===== src/rtl/ter_pkg.sv =====
// Ternary (Z3) coefficient types and arithmetic shared by the phi1 stream path.
package ter_pkg;

  typedef logic [1:0] ter_t;

  localparam ter_t TER_ZERO = 2'b00;
  localparam ter_t TER_POS  = 2'b01;
  localparam ter_t TER_NEG  = 2'b10;

  typedef enum logic {
    PHI1_DIV = 1'b0,
    PHI1_MUL = 1'b1
  } phi1_mode_e;

  // The unused code 2'b11 is read as zero.
  function automatic ter_t ter_sanitize(ter_t a);
    return (a == 2'b11) ? TER_ZERO : a;
  endfunction

  function automatic ter_t ter_neg(ter_t a);
    ter_t r;
    case (ter_sanitize(a))
      TER_POS: r = TER_NEG;
      TER_NEG: r = TER_POS;
      default: r = TER_ZERO;
    endcase
    return r;
  endfunction

  // Sum mod 3; equal non-zero operands wrap to the opposite sign.
  function automatic ter_t ter_add(ter_t a, ter_t b);
    ter_t sa;
    ter_t sb;
    ter_t r;
    sa = ter_sanitize(a);
    sb = ter_sanitize(b);
    if (sa == TER_ZERO) begin
      r = sb;
    end else if (sb == TER_ZERO) begin
      r = sa;
    end else if (sa == sb) begin
      r = ter_neg(sa);
    end else begin
      r = TER_ZERO;
    end
    return r;
  endfunction

endpackage


===== src/rtl/ter_phi1_stream_if.sv =====
// Stream handshake bundle between the S3 reduction stage and the lift output stage.
interface ter_phi1_stream_if #(
  parameter int unsigned LANES = 2
);
  localparam int unsigned DATA_W = 2 * LANES;

  logic              mode;
  logic              in_valid;
  logic              in_ready;
  logic [DATA_W-1:0] in_data;
  logic              out_valid;
  logic              out_ready;
  logic [DATA_W-1:0] out_data;
  logic              out_last;
  logic              busy;

  modport slave (
    input  mode, in_valid, in_data, out_ready,
    output in_ready, out_valid, out_data, out_last, busy
  );

  modport master (
    output mode, in_valid, in_data, out_ready,
    input  in_ready, out_valid, out_data, out_last, busy
  );
endinterface


===== src/rtl/ter_phi1_lane.sv =====
// One step of the (1 - x) recurrence: prefix sum (DIV) or first difference (MUL).
module ter_phi1_lane
  import ter_pkg::*;
(
  input  phi1_mode_e mode,
  input  ter_t       a,
  input  ter_t       c_in,
  output ter_t       y,
  output ter_t       c_out
);

  ter_t a_s;

  // DIV carries the running sum forward; MUL carries the raw input forward.
  always_comb begin
    a_s   = ter_sanitize(a);
    y     = TER_ZERO;
    c_out = TER_ZERO;
    if (mode == PHI1_DIV) begin
      y     = ter_add(c_in, a_s);
      c_out = y;
    end else begin
      y     = ter_add(a_s, ter_neg(c_in));
      c_out = a_s;
    end
  end

endmodule


===== src/rtl/ter_phi1_stream.sv =====
// Streaming multiply/divide by (1 - x) over Z3, LANES coefficients per beat.
module ter_phi1_stream
  import ter_pkg::*;
#(
  parameter int unsigned LANES = 2,
  parameter int unsigned N     = 700
) (
  input logic              clk,
  input logic              rst,
  ter_phi1_stream_if.slave bus
);

  localparam int unsigned BEATS  = N / LANES;
  localparam int unsigned BEAT_W = (BEATS > 1) ? $clog2(BEATS) : 1;
  localparam int unsigned DATA_W = 2 * LANES;
  localparam logic [BEAT_W-1:0] LAST_BEAT = BEAT_W'(BEATS - 1);

  logic [BEAT_W-1:0] beat_cnt;
  ter_t              carry;
  phi1_mode_e        mode_q;

  logic              accept;
  logic              first_beat;
  phi1_mode_e        mode_eff;
  ter_t              c_start;
  logic [DATA_W-1:0] y_beat;
  ter_t              c_next;

  assign bus.in_ready = !bus.out_valid || bus.out_ready;
  assign accept       = bus.in_valid && bus.in_ready;
  assign first_beat   = (beat_cnt == '0);
  assign mode_eff     = first_beat ? phi1_mode_e'(bus.mode) : mode_q;
  assign c_start      = first_beat ? TER_ZERO : carry;

  for (genvar k = 0; k < LANES; k++) begin : g_lane
    ter_t c_in;
    ter_t y;
    ter_t c_out;

    if (k == 0) begin : g_head
      assign c_in = c_start;
    end else begin : g_link
      assign c_in = g_lane[k-1].c_out;
    end

    ter_phi1_lane u_lane (
      .mode  (mode_eff),
      .a     (bus.in_data[2*k +: 2]),
      .c_in  (c_in),
      .y     (y),
      .c_out (c_out)
    );

    assign y_beat[2*k +: 2] = y;
  end

  assign c_next = g_lane[LANES-1].c_out;

  // Output register, frame counter, carry and mode latch; an accept overrides a drain.
  always_ff @(posedge clk) begin
    if (rst) begin
      bus.out_valid <= 1'b0;
      bus.out_data  <= '0;
      bus.out_last  <= 1'b0;
      bus.busy      <= 1'b0;
      beat_cnt      <= '0;
      carry         <= TER_ZERO;
      mode_q        <= PHI1_DIV;
    end else begin
      if (bus.out_valid && bus.out_ready) begin
        bus.out_valid <= 1'b0;
        bus.out_last  <= 1'b0;
        if (bus.out_last) begin
          bus.busy <= 1'b0;
        end
      end
      if (accept) begin
        bus.out_valid <= 1'b1;
        bus.out_data  <= y_beat;
        bus.busy      <= 1'b1;
        mode_q        <= mode_eff;
        if (beat_cnt == LAST_BEAT) begin
          bus.out_last <= 1'b1;
          beat_cnt     <= '0;
          carry        <= TER_ZERO;
        end else begin
          bus.out_last <= 1'b0;
          beat_cnt     <= beat_cnt + BEAT_W'(1);
          carry        <= c_next;
        end
      end
    end
  end

endmodule


===== src/flat_wrapper.sv =====
// flat-port wrapper written by rule: the top's interface ports become plain ports
module ter_phi1_stream_flat import ter_pkg::*;
#(
  parameter int unsigned LANES = 2,
  parameter int unsigned N     = 700
)
  (clk, rst, bus_mode, bus_in_valid, bus_in_data, bus_out_ready, bus_in_ready, bus_out_valid, bus_out_data, bus_out_last, bus_busy);
  ter_phi1_stream_if #(.LANES(LANES)) bus_i ();
  input logic clk;
  input logic rst;
  input wire logic [$bits(bus_i.mode)-1:0] bus_mode;
  input wire logic [$bits(bus_i.in_valid)-1:0] bus_in_valid;
  input wire logic [$bits(bus_i.in_data)-1:0] bus_in_data;
  input wire logic [$bits(bus_i.out_ready)-1:0] bus_out_ready;
  output wire logic [$bits(bus_i.in_ready)-1:0] bus_in_ready;
  output wire logic [$bits(bus_i.out_valid)-1:0] bus_out_valid;
  output wire logic [$bits(bus_i.out_data)-1:0] bus_out_data;
  output wire logic [$bits(bus_i.out_last)-1:0] bus_out_last;
  output wire logic [$bits(bus_i.busy)-1:0] bus_busy;
  assign bus_i.mode = bus_mode;
  assign bus_i.in_valid = bus_in_valid;
  assign bus_i.in_data = bus_in_data;
  assign bus_i.out_ready = bus_out_ready;
  assign bus_in_ready = bus_i.in_ready;
  assign bus_out_valid = bus_i.out_valid;
  assign bus_out_data = bus_i.out_data;
  assign bus_out_last = bus_i.out_last;
  assign bus_busy = bus_i.busy;
  ter_phi1_stream #(.LANES(LANES), .N(N)) u_core (.clk(clk), .rst(rst), .bus(bus_i));
endmodule

===== config.mk =====
export PLATFORM = asap7
export DESIGN_NAME = ter_phi1_stream_flat
export DESIGN_NICKNAME = d
export VERILOG_FILES = /design/src/rtl/ter_pkg.sv /design/src/rtl/ter_phi1_stream_if.sv /design/src/rtl/ter_phi1_lane.sv /design/src/rtl/ter_phi1_stream.sv /design/src/flat_wrapper.sv
export SDC_FILE = /design/constraint.sdc
export NUM_CORES = 1
export LEC_CHECK = 0
export BUFFER_PORTS_ARGS = -buffer_cell BUFx4_ASAP7_75t_R
export CAP_MARGIN = 5
export CORE_ASPECT_RATIO = 1.2
export CORE_MARGIN = 0.5
export CORE_UTILIZATION = 62
export CORNER = TC
export DETAILED_ROUTE_END_ITERATION = 10
export PLACE_DENSITY = 0.95
export SLEW_MARGIN = 20
export SYNTH_ARGS = -nofsm -noshare
export SYNTH_HDL_FRONTEND = slang
export SYNTH_HIERARCHICAL = 1
export SYNTH_MINIMUM_KEEP_SIZE = 0
export SYNTH_SLANG_ARGS = --single-unit

===== constraint.sdc =====
# times in ps, capacitances in fF
create_clock -name clk -period 1110 [get_ports clk]
set_clock_uncertainty 10 [all_clocks]
set_input_delay 222 -clock clk [delete_from_list [all_inputs] [get_ports clk]]
set_output_delay 222 -clock clk [all_outputs]
set_load 10 [all_outputs]

# [Yosys cells after proc, flatten, opt, wreduce, memory -nomap -nowiden]
# Index checks and enable logic that the tools add are counted.
[totals] ff_bits=19 latch_bits=0 ram_bits=0 rom_bits=0 inputBits=9 out_inout_bits=8 wordCells=98 memories=0
[classes] addsub=1 multipliers=0 n_div=0 magnitude_cmp=0 eq_ne=29 shift=0 n_mux=47 bitwise_logic=0 n_reduce_logical=14
[ops] cell="$mux W2" count=32
[ops] cell="$eq A2 B2 Y1 const B" count=18
[ops] cell="$pmux W2 S2" count=6
[ops] cell="$eq A2 B1 Y1 const B" count=6
[ops] cell="$logic_not A2 Y1" count=6
[ops] cell="$add A9 B1 Y9 const B" count=1
[ops] cell="$eq A9 B9 Y1 const B" count=1
[ops] cell="$logic_not A9 Y1" count=1
[ops] cell="$mux W9" count=1
[ops] cell="$eq A2 B2 Y1" count=4
[ops] cell="$mux W1" count=8
[ops] cell="$reduce_bool A2 Y1" count=2
[ops] cell="$logic_and A1 B1 Y1" count=2
[ops] cell="$reduce_and A2 Y1" count=1
[ops] cell="$logic_not A1 Y1" count=1
[ops] cell="$logic_or A1 B1 Y1" count=1

# [Logic depth before layout (Yosys ltp)]
# Gate-level depths: netlist of run 1.
[logic_depth] depth_word=24 mapped_depth=16 mapped_depth_nobuf=14

# [By module]
# The synthesis of run 1 kept the hierarchy.
[by_module_without_submodules] mod="ter_phi1_stream" n_inst=1 cells_each=96 area_each_um2=12.758 seq_area_each_um2=5.540
[by_module_without_submodules] mod="ter_phi1_lane" n_inst=2 cells_each=32 area_each_um2=3.076 seq_area_each_um2=0.000

# [Worst setup path before layout of run 1]
# OpenSTA, ideal clock, no wires.
[synth_timing] path_kind="input -> register" startpoint="in bus_mode" endpoint="reg, netlist name u_core/bus.out_data[2]" setup_time_ps=20.5 arrival_time_ps=530.3 required_time_ps=1079.5 setup_slack_ps=549.3 stages=11 path_buffers=0 cell_sequence="AO21x1 INVx1 AND4x1 OA21x2 AO221x2 INVx1 AND3x1 AO21x1 AO221x2 OR2x2 OA211x2"
[synth_via] elab_chain_cells=14 word_cells_on_any_way=26 classes_between="9 x eq/ne; 15 x mux; 2 x reduce/logical"
[synth_lines] item="start, declared" line_no="flat_wrapper.sv:11" rtl="input wire logic [$bits(bus_i.mode)-1:0] bus_mode;"
[synth_lines] item="$mux W1 (*)" line_no="ter_phi1_stream.sv:32" rtl="assign mode_eff = first_beat ? phi1_mode_e'(bus.mode) : mode_q;"
[synth_lines] item="$mux W2 (*)" line_no="ter_phi1_lane.sv:19" rtl="if (mode == PHI1_DIV) begin"
[synth_lines] item="named net u_core.g_lane[0].c_out[0]" line_no="ter_phi1_stream.sv:38" rtl="ter_t c_out;"
[synth_lines] item="$eq A2 B2 Y1" line_no="ter_pkg.sv:17" rtl="return (a == 2'b11) ? TER_ZERO : a;"
[synth_lines] item="$mux W2 (*)" line_no="ter_pkg.sv:17"
[synth_lines] item="$eq A2 B2 Y1 or $eq A2 B1 Y1 (tied branches)" line_no="ter_pkg.sv:22" rtl="case (ter_sanitize(a))"
[synth_lines] item="$pmux W2 S2" line_no="ter_pkg.sv:22"
[synth_lines] item="$mux W2" line_no="ter_phi1_lane.sv:19"
[synth_lines] item="$eq A2 B2 Y1" line_no="ter_pkg.sv:17"
[synth_lines] item="$mux W2" line_no="ter_pkg.sv:17"
[synth_lines] item="$eq A2 B2 Y1" line_no="ter_pkg.sv:41" rtl="end else if (sa == sb) begin"
[synth_lines] item="$mux W2" line_no="ter_pkg.sv:41"
[synth_lines] item="$mux W2" line_no="ter_pkg.sv:39" rtl="end else if (sb == TER_ZERO) begin"
[synth_lines] item="$mux W2" line_no="ter_pkg.sv:37" rtl="if (sa == TER_ZERO) begin"
[synth_lines] item="$mux W2 (*)" line_no="ter_phi1_lane.sv:19"
[synth_lines] item="named net u_core.g_lane[1].y[0]" line_no="ter_phi1_stream.sv:37" rtl="ter_t y;"
# The timed path passes the listed nets; every way through them passes the cells marked *. The select of a mux whose other input is x is not followed.
# A chain may end at the register's enable or synchronous reset.

# [Worst setup path in the final report of run 1]
[layout_timing] startpoint="in bus_mode" endpoint="reg, netlist name u_core/bus.out_data[3]"
[layout_via] elab_chain_cells=14 word_cells_on_any_way=26 classes_between="9 x eq/ne; 15 x mux; 2 x reduce/logical"
[layout_lines] item="$mux W1 (*)" line_no="ter_phi1_stream.sv:32"
[layout_lines] item="named net u_core.mode_eff" line_no="ter_phi1_stream.sv:24" rtl="phi1_mode_e mode_eff;"
[layout_lines] item="$mux W2 (*)" line_no="ter_phi1_lane.sv:19"
[layout_lines] item="named net u_core.g_lane[0].c_out[1]" line_no="ter_phi1_stream.sv:38"
[layout_lines] item="$eq A2 B2 Y1" line_no="ter_pkg.sv:17"
[layout_lines] item="$mux W2 (*)" line_no="ter_pkg.sv:17"
[layout_lines] item="$eq A2 B2 Y1 or $eq A2 B1 Y1 (tied branches)" line_no="ter_pkg.sv:22"
[layout_lines] item="$pmux W2 S2" line_no="ter_pkg.sv:22"
[layout_lines] item="$mux W2" line_no="ter_phi1_lane.sv:19"
[layout_lines] item="$eq A2 B2 Y1" line_no="ter_pkg.sv:17"
[layout_lines] item="$mux W2" line_no="ter_pkg.sv:17"
[layout_lines] item="$eq A2 B2 Y1" line_no="ter_pkg.sv:41"
[layout_lines] item="$mux W2" line_no="ter_pkg.sv:41"
[layout_lines] item="$mux W2" line_no="ter_pkg.sv:39"
[layout_lines] item="$mux W2" line_no="ter_pkg.sv:37"
[layout_lines] item="$mux W2 (*)" line_no="ter_phi1_lane.sv:19"
[layout_lines] item="named net u_core.g_lane[1].y[1]" line_no="ter_phi1_stream.sv:37"
# Marked as above.

==> results of run 1 <==
[cells in the final DEF, fill, tap and decap left out]
cell and n:
AO221x2 6, DFFHQNx1 19, AND4x1 4, NOR2x2 2, BUFx10 1, OA21x2 10, INVx2 2, BUFx2 3
AND2x4 1, AO21x1 11, NOR2x1 4, XNOR2x2 1, XNOR2x1 2, OA211x2 9, BUFx4 16, OR2x2 7
XOR2x2 3, OR4x1 6, AND2x2 7, AND3x1 24, OR3x1 3, AOI21x1 2, OR5x1 2, NAND2x1 6
OAI21x1 3, INVx1 18
[layout make-up]
class | count | area, um2
Clock buffer | 4 | 0.4228
Timing Repair Buffer | 16 | 1.633
Fill cell | 157 | 8.004
Sequential cell | 19 | 5.540
Inverter | 20 | 0.9040
Multi-Input combinational cell | 113 | 11.72
Tap cell | 44 | 1.283
[flip-flops by register name, indices dropped and copies added, names as in the netlist]
name,flops
u_core/bus.busy,1
u_core/bus.out_data,4
u_core/carry,2
u_core/beat_cnt,9
u_core/bus.out_valid,1
u_core/bus.out_last,1
u_core/mode_q,1
[through the flow]
| stage | power [W] | instance area (um2) | hold WS (ps) |
|---|---|---|---|
| finish | 0.00005342 | 21.51 | 59.03 |
| global route | 0.00005484 | 21.51 | 61.87 |
| CTS | 0.00005351 | 21.51 | 58.80 |
| detailed placement | 0.00004149 | 21.08 | 59.69 |
| global placement | 0.00004113 | 21.08 | 57.59 |
| floorplan | 0.00003919 | 18.91 | 55.80 |
[layer usage]
layer  part of all wire  wire length, um  vias up  track usage
M1                    -                -      586            -
M2                 0.35              107      734       0.2038
M3                 0.56              170       77       0.2065
M4                0.079               24        5     0.008197
M5               0.0066                2        0      0.02422
M6                    0                0        0            0
M7                    0                0        -            0
[where the power goes]
group          leakage [nW]  internal (W)  switching, W
clock                 0.512    0.00000656    0.00000612
sequential             4.24     0.0000215    0.00000105
combinational          14.5    0.00000829    0.00000988
total                  19.3     0.0000364     0.0000170
[logic make-up after synthesis]
family / Yosys count / synth area share
XOR/XNOR: 6 / 0.05243
AND/OR/NAND/NOR: 66 / 0.3254
flip-flops: 19 / 0.2930
buffers and inverters: 28 / 0.08712
AO/OA/AOI/OAI: 41 / 0.2421
[path summary, 6_finish.rpt]
path | start | to | slack (ps) | cells past startpoint
setup / recovery | bus_mode | u_core/bus.out_data[3] | 545 | 12
hold / removal | u_core/beat_cnt[7] | u_core/beat_cnt[7] | 59 | 2
setup reg to reg | u_core/beat_cnt[3] | u_core/bus.out_data[3] | 556 | 14
hold reg to reg | u_core/beat_cnt[7] | u_core/beat_cnt[7] | 59 | 2
[worst max-delay path, stage by stage]
cell and delay [ps]:
BUFx4 23, AO21x1 59, INVx1 41, AND3x1 32, OA21x2 21, OR3x1 42, NOR2x2 19, AND3x1 22
OA21x2 24, AO221x2 35, OR2x2 23, OA211x2 35
==> impl_metrics.py, run 1 <==
metrics = {
    "run_status": {
        "outcome": "finished, final reports clean",
    },
    "route": {
        "drtPass1Iterations": 3,
        "wire_per_inst_um": 1.412,
        "initialDrtViolationCount": 46,
        "drt-vias-per-instance": 6.491,
        "drc": 0,
        "drt_wl_total_um": 305,
        "vias": 1402,
        "final_antenna_net_count": 0,
    },
    "setup_path": {
        "critPathMaxFanout": 14,
        "crit_path_end_kind": "flop",
        "critPathLaunchType": "primary input",
        "path_class": "primary input to flop",
        "cp.required_ps": 1144,
        "crit_arrival_ps": 599,
    },
    "clock_tree": {
        "clkTransAtPathRegs_ps": 33,
        "cts_buffers": 3,
        "tritoncts": "done",
        "cts-htree-levels": 1,
        "insertion_delay_ps": 46,
        "hold_buffers": 0,
        "cts_setup_buffers": 0,
        "clock_sinks": 19,
        "ctsResizeCount": 0,
        "clk_path_buf_depth": 2,
        "root_buffer": "BUFx2",
    },
    "global_routing": {
        "grt_pass1_wl_um": 524,
        "grt-ovfl-total": 0,
        "first_global_vias": 1323,
        "track_usage": 0.09246,
        "grt_start_max_net_pins": 17,
    },
    "sta": {
        "tightestPinTransition_ps": 114.3,
        "fmax_ghz": 1.770,
        "drv_slew": 0,
        "fin_setup_tns_ps": 0,
        "finalHoldViolations": 0,
        "post-route-period-util": 0.5090,
        "setup_violations": 0,
        "rsz0062_at_grt": "no",
        "slew_headroom": 0.6427,
        "setup_slack_ps": 545.0,
        "post-route-min-period_ps": 565.0,
    },
    "placed_design": {
        "dp.cells": 212,
        "pre_cts_ws_ps": 496.4,
        "gp_congestion": 0.5453,
        "io_buffers": 16,
        "dp_hpwl_um": 243,
    },
    "logic_synthesis": {
        "synth_top_area_cell": "DFFHQNx1",
        "syn_nets": 169,
        "synth.most_common_cell": "AND3x1",
        "syn_inst": 160,
        "yosysTopAreaCellShare": 0.2930,
        "ys_types": 26,
        "netlist_top_cells_count": "24 x AND3x1, 19 x DFFHQNx1, 18 x INVx1",
        "synthArstFlopShare": 0,
        "ys_seq_area_frac": 0.2930,
        "ys_ff_latch": 19,
        "syn-cell-area_um2": 18.91,
        "postSynthAreaPerCell_um2": 0.1182,
        "synth-warning-count": 35,
        "synth_top_flop_cell": "DFFHQNx1",
        "synth.area.top_cells": "DFFHQNx1 29%, AND3x1 11%, OA211x2 5.6%, OA21x2 5.4%, AO21x1 5.1%",
    },
    "layout": {
        "syn_to_final_growth_pct": 13.73,
        "postLayoutCoreUtil": 0.7288,
        "diodes": 0,
        "final_cells": 216,
        "finalNetCount": 182,
        "final_layout_size_suffix_gt1_frac": 0.3953,
    },
    "floorplanning": {
        "start_util": 0.6408,
        "die_height_um": 7.049,
        "num_rows": 22,
        "ios": 17,
        "die_x_um": 6.041,
        "dieArea_um2": 42.58,
        "coreArea_um2": 29.51,
    },
    "run": {
        "max_cap_violations": 0,
    },
    "power_and_ir_drop": {
        "leakage_nw": 19.26,
        "p_per_area_nw_per_um2": 2484,
        "irDropWorstVdd_v": 0.001501,
    },
    "min_path": {
        "hold_class": "flop to flop",
    },
}
No activity file was read; power rests on OpenSTA's default activity.
==> run 2: changes to the inputs <==
Settings changed: ABC_AREA set to 1, CORE_UTILIZATION 62 to 53, PLACE_DENSITY 0.95 to 0.89.
Clock period 1110 ps to 460 ps, I/O delays scaled along.
==> run 2 against run 1 <==
  * Via count up 3.5%
  * Clock power increased by 150%
  * Combinational power rose to 3.5 times the previous value
  * Utilization fell by 8.0 points
  * Non-clock buffer count is 13 higher
  * Wire length is 4.6% higher
  * Critical endpoint unchanged
==> impl_metrics.py, run 2 <==
metrics = {
    "placed_design": {
        "io_buffers": 16,
        "dp.cells": 266,
        "gp_congestion": 0.4852,
        "dp_hpwl_um": 256.3,
    },
    "logic_synthesis": {
        "ys_seq_area_frac": 0.2510,
        "synth_top_area_cell": "DFFHQNx1",
        "synth.area.top_cells": "DFFHQNx1 25%, NAND2x1 14%, NOR2x1 11%, INVx1 6.9%, AOI21x1 6.3%",
        "syn_inst": 194,
        "ys_types": 26,
        "postSynthAreaPerCell_um2": 0.1138,
        "synth-warning-count": 35,
        "syn_nets": 203,
        "synthArstFlopShare": 0,
        "ys_ff_latch": 19,
        "yosysTopAreaCellShare": 0.2510,
        "netlist_top_cells_count": "36 x NAND2x1, 35 x INVx1, 28 x NOR2x1",
        "syn-cell-area_um2": 22.07,
        "synth_top_flop_cell": "DFFHQNx1",
        "synth.most_common_cell": "NAND2x1",
    },
    "setup_path": {
        "cp_common_cell": "NAND2x1",
        "cp_slowest_cell": "DFFHQNx1",
        "cp_num_buf_inv": 1,
        "worst_path_largest_cell_delay_ps": 62,
        "crit_start": "u_core/beat_cnt[8]",
        "cp.required_ps": 486,
        "worstReg2RegStart": "u_core/beat_cnt[8]",
        "crit_arrival_ps": 474,
        "critPathMaxFanout": 4,
        "cpLargestDelayFamily": "simple AND/OR/NAND/NOR gates",
        "critPathLaunchType": "flop",
        "crit_path_end_kind": "flop",
        "path_cells": "INVx1, OR3x1, NOR2x2, NOR2x2, XOR2x2, AND2x4, NAND2x1, NAND2x1, NAND2x1, XOR2x2, NAND2x2, AOI21x1, NAND2x1, NAND2x1, OA21x2, OA21x2",
        "path_class": "flop to flop",
    },
    "route": {
        "wl_m3_um": 179,
        "final_antenna_net_count": 0,
        "drt-vias-per-instance": 5.315,
        "drtPass1Iterations": 3,
        "drc": 0,
        "wire_per_inst_um": 1.168,
        "drt_wl_total_um": 319,
        "wl_m4_um": 10,
        "initialDrtViolationCount": 18,
        "vias": 1451,
        "wirelength_m2_um": 117,
    },
    "floorplanning": {
        "dieArea_um2": 55.60,
        "coreArea_um2": 40.94,
        "num_rows": 26,
        "die_x_um": 6.891,
        "ios": 17,
        "die_height_um": 8.069,
        "start_util": 0.5392,
    },
    "clock_tree": {
        "tritoncts": "done",
        "insertion_delay_ps": 47,
        "hold_buffers": 0,
        "clkTransAtPathRegs_ps": 34,
        "cts-htree-levels": 1,
        "clk_path_buf_depth": 2,
        "root_buffer": "BUFx2",
        "cts_buffers": 3,
        "clock_sinks": 19,
    },
    "layout": {
        "num-fill-cells": 213,
        "final_cells": 273,
        "largest_register_ffs": 9,
        "diodes": 0,
        "layout_common_cells": "34 x NAND2x1, 33 x INVx1, 25 x NOR2x1",
        "postLayoutCoreUtil": 0.6485,
        "syn_to_final_growth_pct": 20.28,
        "layout_commonest_cell": "NAND2x1",
        "top_regs": "u_core/beat_cnt x9, u_core/bus.out_data x4, u_core/carry x2",
        "top_register": "u_core/beat_cnt",
        "final_layout_size_suffix_gt1_frac": 0.2986,
        "finalNetCount": 231,
    },
    "power_and_ir_drop": {
        "leakage_nw": 22.44,
        "p_per_area_nw_per_um2": 5626,
        "irDropWorstVdd_v": 0.003681,
    },
    "sta": {
        "post-route-period-util": 0.9732,
        "slew_headroom": 0.5145,
        "drv_slew": 0,
        "fmax_ghz": 2.234,
        "tightestPinTransition_ps": 155.4,
        "setup_violations": 0,
        "finalHoldViolations": 0,
        "post-route-min-period_ps": 447.6,
    },
    "run_status": {
        "outcome": "finished, final reports clean",
    },
    "global_routing": {
        "use_m3": 0.1707,
        "use_m4": 0.01262,
        "grt_pass1_wl_um": 556,
        "top_usage_layer": "M3",
        "track_usage": 0.07688,
        "grt_start_max_net_pins": 17,
        "globalRoutem2Util": 0.1512,
        "first_global_vias": 1444,
        "grt-ovfl-total": 0,
    },
    "min_path": {
        "hold_class": "flop to flop",
        "hold_path.startpoint": "u_core/carry[0]",
    },
    "run": {
        "max_cap_violations": 0,
    },
}
-- run 2: layer usage --
layer	vias to the layer above	part of all wire
M3	42	0.56
M4	13	0.031
M2	751	0.37
M1	645	-
M6	0	0
M5	0	0.034
M7	-	0
-- run 2: layout make-up --
cell class                      instances  area (um2)  share of cell area
Clock buffer                            4      0.4228             0.01593
Tap cell                               52       1.516             0.05711
Sequential cell                        19       5.540              0.2087
Multi-Input combinational cell        133       14.65              0.5519
Timing Repair Buffer                   29       2.770              0.1043
Inverter                               36       1.648             0.06205
-- run 2: where the power goes --
part | total [W] | switching (W) | internal, W
Sequential | 0.0000539 | 0.00000168 | 0.0000522
Combinational | 0.0000640 | 0.0000389 | 0.0000250
Clock | 0.0000315 | 0.0000157 | 0.0000158
-- run 2: path summary, 6_finish.rpt --
kind	end	slack (ps)	cells past startpoint
min reg2reg	u_core/carry[0]	49	1
max	u_core/bus.out_data[3]	12	16
max reg2reg	u_core/bus.out_data[3]	12	16
min	u_core/carry[0]	49	1
-- run 2: metrics by stage --
stage	area (um2)	setup WS (ps)	hold WS (ps)	power (W)	setup TNS, ps
detailed placement	25.50	-0.09703	50.45	0.0001160	-0.09703
CTS	26.13	0.06661	48.29	0.0001481	0
global placement	25.50	5.886	51.01	0.0001156	0
finish	26.55	12.35	48.86	0.0001494	0
global route	26.55	-0.8153	46.35	0.0001543	-1.362
floorplan	22.16	2.658	48.32	0.0001072	0
-- run 2: cells by family after synthesis --
kind of cell,Yosys count,share of synthesized area
xor+xnor,6,0.04491
flops,19,0.2510
compound gates,39,0.2054
buf+inv,42,0.1044
simple gates,88,0.3943
-- run 2: timing repair --
| action | CTS | global route |
|---|---|---|
| setup endpoints to repair | 1 | 4 |
| hold endpoints to repair | 0 | 0 |
| pin swaps | 5 | 3 |
| gates resized for setup | 2 | 3 |
| setup buffers | 1 | 2 |
